<file path="src/rtl/fetch_ctrl_pkg.sv">
// Shared cpu package: address width, fetch packet size and fetch FSM state encoding.
package fetch_ctrl_pkg;

    localparam int CPU_ADDR_BITS = 32;
    localparam int FETCH_BYTES   = 8;

    typedef enum logic [1:0] {
        BOOT  = 2'd0,
        RUN   = 2'd1,
        FLUSH = 2'd2
    } fetch_state_e;

    // Counter/pointer width that never collapses to zero bits.
    function automatic int clog2_min1(input int n);
        return (n > 1) ? $clog2(n) : 1;
    endfunction

endpackage

</file>
<file path="src/rtl/fetch_ctrl_pc_fifo.sv">
// In-order FIFO of request PCs awaiting an icache response; head reads 0 when empty.
module pc_fifo
    import fetch_ctrl_pkg::*;
#(
    parameter int DEPTH = 2,
    parameter int WIDTH = CPU_ADDR_BITS
) (
    input  logic             clk,
    input  logic             rst_n,
    input  logic             push,
    input  logic [WIDTH-1:0] din,
    input  logic             pop,
    output logic [WIDTH-1:0] head
);

    localparam int PW = clog2_min1(DEPTH);
    localparam int CW = clog2_min1(DEPTH + 1);

    logic [WIDTH-1:0] r_mem [DEPTH];
    logic [PW-1:0]    r_wr_ptr;
    logic [PW-1:0]    r_rd_ptr;
    logic [CW-1:0]    r_count;
    logic             w_empty;
    logic             w_full;
    logic             w_push;
    logic             w_pop;

    function automatic logic [PW-1:0] ptr_inc(input logic [PW-1:0] p);
        return (p == PW'(DEPTH - 1)) ? '0 : p + PW'(1);
    endfunction

    assign w_empty = (r_count == '0);
    assign w_full  = (r_count == CW'(DEPTH));
    assign w_push  = push && !w_full;
    assign w_pop   = pop && !w_empty;
    assign head    = w_empty ? '0 : r_mem[r_rd_ptr];

    always_ff @(posedge clk or negedge rst_n) begin
        if (!rst_n) begin
            r_wr_ptr <= '0;
            r_rd_ptr <= '0;
            r_count  <= '0;
        end else begin
            if (w_push) r_wr_ptr <= ptr_inc(r_wr_ptr);
            if (w_pop)  r_rd_ptr <= ptr_inc(r_rd_ptr);
            r_count <= r_count + CW'(w_push) - CW'(w_pop);
        end
    end

    always_ff @(posedge clk) begin
        if (w_push) r_mem[r_wr_ptr] <= din;
    end

endmodule

</file>
<file path="src/rtl/fetch_ctrl.sv">
// Instruction fetch controller: issues two-instruction icache requests under buffer
// credits and an outstanding limit, and discards responses made stale by a redirect.
//
//   state | meaning
//   BOOT  | one idle cycle after reset, no requests
//   RUN   | normal fetch; redirect_val moves to FLUSH
//   FLUSH | one cycle: buf_flush high, credits rebuilt from pending drops
module fetch_ctrl
    import fetch_ctrl_pkg::*;
#(
    parameter logic [CPU_ADDR_BITS-1:0] RESET_PC        = 32'h0000_0000,
    parameter int                       BUF_DEPTH       = 4,
    parameter int                       MAX_OUTSTANDING = 2
) (
    input  logic                     clk,
    input  logic                     rst_n,
    input  logic                     redirect_val,
    input  logic [CPU_ADDR_BITS-1:0] redirect_pc,
    input  logic                     stall,
    output logic                     icache_req_val,
    output logic [CPU_ADDR_BITS-1:0] icache_req_addr,
    input  logic                     icache_req_rdy,
    input  logic                     icache_resp_val,
    output logic                     buf_wr_val,
    output logic [CPU_ADDR_BITS-1:0] buf_wr_pc,
    input  logic                     buf_pop,
    output logic                     buf_flush
);

    localparam int OW = clog2_min1(MAX_OUTSTANDING + 1);
    localparam int CW = clog2_min1(BUF_DEPTH);
    localparam int XW = CW + 2;
    localparam logic [XW-1:0] CRED_MAX = XW'(BUF_DEPTH - 1);

    fetch_state_e             r_state;
    fetch_state_e             w_state_nxt;
    logic [CPU_ADDR_BITS-1:0] r_fetch_pc;
    logic [CPU_ADDR_BITS-1:0] w_fetch_pc_nxt;
    logic [OW-1:0]            r_outstanding;
    logic [OW-1:0]            w_outstanding_nxt;
    logic [OW-1:0]            r_drop_cnt;
    logic [OW-1:0]            w_drop_cnt_nxt;
    logic [CW-1:0]            r_credits;
    logic [CW-1:0]            w_credits_nxt;
    logic [XW-1:0]            w_cred_sum;
    logic                     w_resp_ok;
    logic                     w_dropped;
    logic                     w_redirect;
    logic                     w_accept;
    logic [CPU_ADDR_BITS-1:0] w_head_pc;

    // A response with nothing outstanding is a protocol error and is ignored.
    assign w_resp_ok  = icache_resp_val && (r_outstanding != '0);
    assign w_dropped  = w_resp_ok && (r_drop_cnt != '0);
    assign w_redirect = (r_state == RUN) && redirect_val;

    assign icache_req_val  = (r_state == RUN) && !stall && !redirect_val &&
                             (r_credits != '0) && (r_outstanding < OW'(MAX_OUTSTANDING));
    assign w_accept        = icache_req_val && icache_req_rdy;
    assign icache_req_addr = r_fetch_pc;
    assign buf_wr_val      = w_resp_ok && (r_drop_cnt == '0);
    assign buf_wr_pc       = w_head_pc;
    assign buf_flush       = (r_state == FLUSH);

    always_comb begin
        w_state_nxt = r_state;
        case (r_state)
            BOOT:    w_state_nxt = RUN;
            RUN:     if (redirect_val) w_state_nxt = FLUSH;
            FLUSH:   w_state_nxt = RUN;
            default: w_state_nxt = BOOT;
        endcase
    end

    always_comb begin
        w_fetch_pc_nxt = r_fetch_pc;
        if (w_redirect)
            w_fetch_pc_nxt = redirect_pc;
        else if (w_accept)
            w_fetch_pc_nxt = r_fetch_pc + CPU_ADDR_BITS'(FETCH_BYTES);

        w_outstanding_nxt = r_outstanding + OW'(w_accept) - OW'(w_resp_ok);

        // Everything still in flight at a redirect belongs to the old path.
        w_drop_cnt_nxt = r_drop_cnt - OW'(w_dropped);
        if (w_redirect)
            w_drop_cnt_nxt = r_outstanding - OW'(w_resp_ok);

        w_cred_sum = XW'(r_credits) + XW'(buf_pop) + XW'(w_dropped);
        if (w_accept && (w_cred_sum != '0))
            w_cred_sum = w_cred_sum - XW'(1);
        if (w_cred_sum > CRED_MAX)
            w_cred_sum = CRED_MAX;
        // Buffer is empty after the flush; only still-pending drops hold credits.
        if (r_state == FLUSH)
            w_cred_sum = (XW'(w_drop_cnt_nxt) >= CRED_MAX) ? '0 : CRED_MAX - XW'(w_drop_cnt_nxt);
        w_credits_nxt = CW'(w_cred_sum);
    end

    always_ff @(posedge clk or negedge rst_n) begin
        if (!rst_n) begin
            r_state       <= BOOT;
            r_fetch_pc    <= RESET_PC;
            r_outstanding <= '0;
            r_drop_cnt    <= '0;
            r_credits     <= CW'(BUF_DEPTH - 1);
        end else begin
            r_state       <= w_state_nxt;
            r_fetch_pc    <= w_fetch_pc_nxt;
            r_outstanding <= w_outstanding_nxt;
            r_drop_cnt    <= w_drop_cnt_nxt;
            r_credits     <= w_credits_nxt;
        end
    end

    pc_fifo #(
        .DEPTH (MAX_OUTSTANDING),
        .WIDTH (CPU_ADDR_BITS)
    ) u_pc_fifo (
        .clk   (clk),
        .rst_n (rst_n),
        .push  (w_accept),
        .din   (r_fetch_pc),
        .pop   (w_resp_ok),
        .head  (w_head_pc)
    );

    resp_without_request: assert property (
        @(posedge clk) disable iff (!rst_n) icache_resp_val |-> (r_outstanding != '0)
    ) else $error("icache response with no outstanding request");

endmodule

</file>
<file path="config.mk">
export PLATFORM = ihp-sg13g2
export DESIGN_NAME = fetch_ctrl
export DESIGN_NICKNAME = d
export VERILOG_FILES = /design/src/rtl/fetch_ctrl_pkg.sv /design/src/rtl/fetch_ctrl_pc_fifo.sv /design/src/rtl/fetch_ctrl.sv
export SDC_FILE = /design/constraint.sdc
export NUM_CORES = 1
export LEC_CHECK = 0
export BUFFER_PORTS_ARGS = -buffer_cell sg13g2_buf_2
export CORE_ASPECT_RATIO = 2
export CORE_MARGIN = 20
export CORE_UTILIZATION = 45
export CTS_CLUSTER_DIAMETER = 200
export DETAILED_ROUTE_END_ITERATION = 10
export GPL_ROUTABILITY_DRIVEN = 0
export PLACE_DENSITY = 0.67
export SKIP_CTS_REPAIR_TIMING = 1
export SYNTH_ARGS = -nofsm -noshare
export SYNTH_HDL_FRONTEND = slang
export SYNTH_SLANG_ARGS = --single-unit
</file>
<file path="constraint.sdc">
create_clock -name clk -period 1.4 [get_ports clk]
set_input_delay 0.28 -clock clk [delete_from_list [all_inputs] [get_ports clk]]
set_output_delay 0.28 -clock clk [all_outputs]
set_load 0.02 [all_outputs]
</file>
==> results.yml <==
placement:
  io_buffers: 105
  hpwl_mm: 18.4
worst_setup_path:
  crit_path_max_incr_delay_ns: 0.24
  critical_path.max_fanout: 8
  crit_type: "reg -> out"
  cp_slowest_cell: "dfrbpq_2"
  start_kind: "register"
  end_kind: "output pin"
  worst-r2r-cell-count: 9
  crit_chain: "buf_4, buf_4, nand2_1, a21oi_1, buf_2"
  worst_path_most_repeated_cell: "buf_4"
  worstPathArrival_ns: 1.06
  rrSetupSlack_ns: 0.10
  required_ns: 1.12
cells_and_area:
  final_core_util_pct: 56.9
  area_growth_pct: 24.0
  nNetsFinal: 853
  n_antenna_cell: 0
  drive_gt1_share_pct: 22.3
clock_tree:
  htreeDepth: 4
  cts_tree: "built"
  cts_sinks: 108
  cts.reportedPaths.clkPinSlew_ns: 0.03
  cts_buffers: 17
  cts_root_buf: "buf_8"
  insertion_delay_ns: 0.30
  clk_path_buf_depth: 2
floorplanning:
  die_area_um2: 37700
  dieHeight_um: 255
  start_util_pct: 45.9
  core_um2: 22800
  n_tap_cell: 0
  io_pins: 106
  die_w_um: 148
  std_cell_rows: 56
grt:
  antenna_found_initial: 0
  grt_pass1_wl_mm: 35.1
  grt_max_degree: 17
  gr-total-overflow: 0
  grt_util_all_layers_pct: 8.41
  grt_pass1_vias: 4969
route:
  first_iter_violations: 243
  wl_per_cell_um: 28.3
  dr.pass1.iters: 4
  wirelength_mm: 23.1
  vias: 4888
  viasPerCell: 5.99
  route.detailed.drc: 0
  drt.antenna.violating_nets: 0
pwr:
  peakVddDrop_mv: 8.63
  p_per_area_nw_per_um2: 929
  p_leak_nw: 693
  totalPowerFinal_mw: 12.0
synthesis:
  synth_area_um2: 10400
  synthCells: 586
  yosys_warnings: 1
  syn_area_per_cell_um2: 17.8
  ys_types: 38
  synth_seq_cells: 108
  yosysSeqAreaShare_pct: 50.7
sta:
  setup_violations: 0
  min_period_ns: 1.34
  post-route-period-util_pct: 95.6
  drv_slew: 0
  slew_headroom_pct: 87.8
  drv_fanout: 1
  fin_worst_skew_ns: 0.00505
  fmax_ghz: 0.747
  finalHoldViolations: 0
  worstMarginPinSlew_ns: 0.307
  rsz0062_at_grt: "yes"
run_status:
  status: "finished, violations left"
  violations: "max-fanout violations"
worst_hold_path:
  hold_path.class: "in -> reg"
  hold_depth: 3
job:
  max_cap_violations: 0
final cells by class:
cell class                      instances  area [µm²]
Tie cell                               64         464
Timing Repair Buffer                  201        1870
Fill cell                            1238        9810
Inverter                               15        81.6
Multi-Input combinational cell        407        4460
Sequential cell                       108        5300
Clock buffer                           17         749
Clock inverter                          4        21.8
metrics by stage:
step / instances / TNS (ns) / hold WS [ns] / worst slack [ns] / area [µm²]
after detailed placement: 792 / -0.0966 / 0.299 / -0.0158 / 12100
after global routing: 816 / -0.0227 / 0.143 / -0.00941 / 12900
final: 816 / 0 / 0.154 / 0.0617 / 12900
after global placement: 792 / 0 / 0.284 / 0.00119 / 12100
after CTS: 813 / -1.30 / 0.134 / -0.124 / 12800
after floorplan: 649 / 0 / 0.262 / 0.0851 / 10900
where the power goes:
group | total [mW] | internal, mW | switching, mW
Clock | 2.59 | 1.72 | 0.875
Sequential | 6.25 | 5.76 | 0.496
Combinational | 3.18 | 1.50 | 1.68
cell usage after synthesis:
| cell type | n | share of area (%) |
|---|---|---|
| dfrbpq_1 | 108 | 51 |
| mux2_1 | 70 | 12 |
| nand2_1 | 70 | 4.9 |
| a21oi_1 | 47 | 4.1 |
| nand2b_1 | 36 | 3.1 |
| o21ai_1 | 36 | 3.1 |
| buf_1 | 31 | 2.2 |
| nand3_1 | 27 | 2.3 |
| nor2_1 | 20 | 1.4 |
| inv_1 | 15 | 0.78 |
| nand4_1 | 15 | 1.6 |
| a22oi_1 | 12 | 1.2 |
| and2_1 | 10 | 0.87 |
| buf_8 | 9 | 2.0 |
| buf_4 | 8 | 1.1 |
| and4_1 | 7 | 0.97 |
| buf_2 | 7 | 0.61 |
| nor3_1 | 7 | 0.61 |
| nand3b_1 | 6 | 0.73 |
| nor2b_1 | 6 | 0.52 |
| a21o_1 | 4 | 0.49 |
| a221oi_1 | 4 | 0.56 |
| and3_1 | 4 | 0.49 |
| nor2_2 | 4 | 0.42 |
| xnor2_1 | 4 | 0.56 |
| or3_2 | 3 | 0.42 |
| nor3_2 | 2 | 0.31 |
| or2_1 | 2 | 0.17 |
| or3_1 | 2 | 0.24 |
| xor2_1 | 2 | 0.28 |
| mux2_2 | 1 | 0.19 |
| nand2_2 | 1 | 0.10 |
| nor2b_2 | 1 | 0.12 |
| nor4_1 | 1 | 0.10 |
| nor4_2 | 1 | 0.21 |
| or4_1 | 1 | 0.14 |
| or4_2 | 1 | 0.16 |
| tiehi | 1 | 0.070 |
kinds of logic after synthesis:
group / count (synthesis) / synth area share, %
compound gates: 103 / 9.50
flops: 108 / 50.7
xor+xnor: 6 / 0.834
buf+inv: 70 / 6.69
simple gates: 227 / 19.9
other cells: 1 / 0.0695
mux: 71 / 12.4
registers in the layout, summed over array words and instances, names as in the netlist, 2 cells and up:
register / cells
r_drop_cnt: 2
u_pc_fifo.r_count: 2
r_state: 2
r_credits: 2
u_pc_fifo.r_mem: 64
r_outstanding: 2
icache_req_addr: 32
path summary, 6_finish.rpt:
path,from,endpoint
worst max-delay path,u_pc_fifo.r_rd_ptr,buf_wr_pc[24]
worst min-delay path,redirect_pc[11],icache_req_addr[11]
worst max register to register,r_state[0],icache_req_addr[16]
worst min register to register,r_state[0],r_state[0]
max in group asynchronous,rst_n,icache_req_addr[8]
min in group asynchronous,rst_n,icache_req_addr[31]
per-layer routing:
metal | vias to the layer above | wire length [µm] | global-route usage [%] | part of all wire (%)
Metal4 | 0 | 916 | 0 | 4.0
Metal3 | 143 | 9800 | 12.2 | 42
Metal5 | - | 0 | 0 | 0
Metal2 | 2237 | 12400 | 22.6 | 54
Metal1 | 2508 | - | - | -
cell usage in the layout, fill, tap and decap left out, types with 2 or more instances in the layout:
cell / netlist / final
or3_1: 2 / 2
o21ai_1: 36 / 36
nand4_1: 15 / 15
a21oi_1: 47 / 44
nor2b_1: 6 / 6
buf_1: 31 / 56
or3_2: 3 / 3
and2_1: 10 / 10
and3_1: 4 / 4
nand3_1: 27 / 27
nor3_1: 7 / 7
inv_1: 15 / 19
buf_2: 7 / 129
xnor2_1: 4 / 4
buf_16: 0 / 16
buf_8: 9 / 8
tiehi: 1 / 64
a21oi_2: 0 / 3
and4_1: 7 / 7
dfrbpq_1: 108 / 105
nor2_2: 4 / 4
xor2_1: 2 / 2
or2_1: 2 / 2
a22oi_1: 12 / 12
buf_4: 8 / 9
mux2_1: 70 / 70
nand3b_1: 6 / 6
a21o_1: 4 / 4
nand2_1: 70 / 70
a221oi_1: 4 / 4
nor3_2: 2 / 2
nand2b_1: 36 / 36
nor2_1: 20 / 20
dfrbpq_2: 0 / 3
critical path, delay by kind of cell, from the launching register on:
| family | cells | cell delay, ns |
|---|---|---|
| DFF | 1 | 0.24 |
| AOI/OAI and AO/OA | 1 | 0.09 |
| and+or+nand+nor | 1 | 0.05 |
| buffers and inverters | 3 | 0.38 |
No activity file was read; power rests on OpenSTA's default activity.
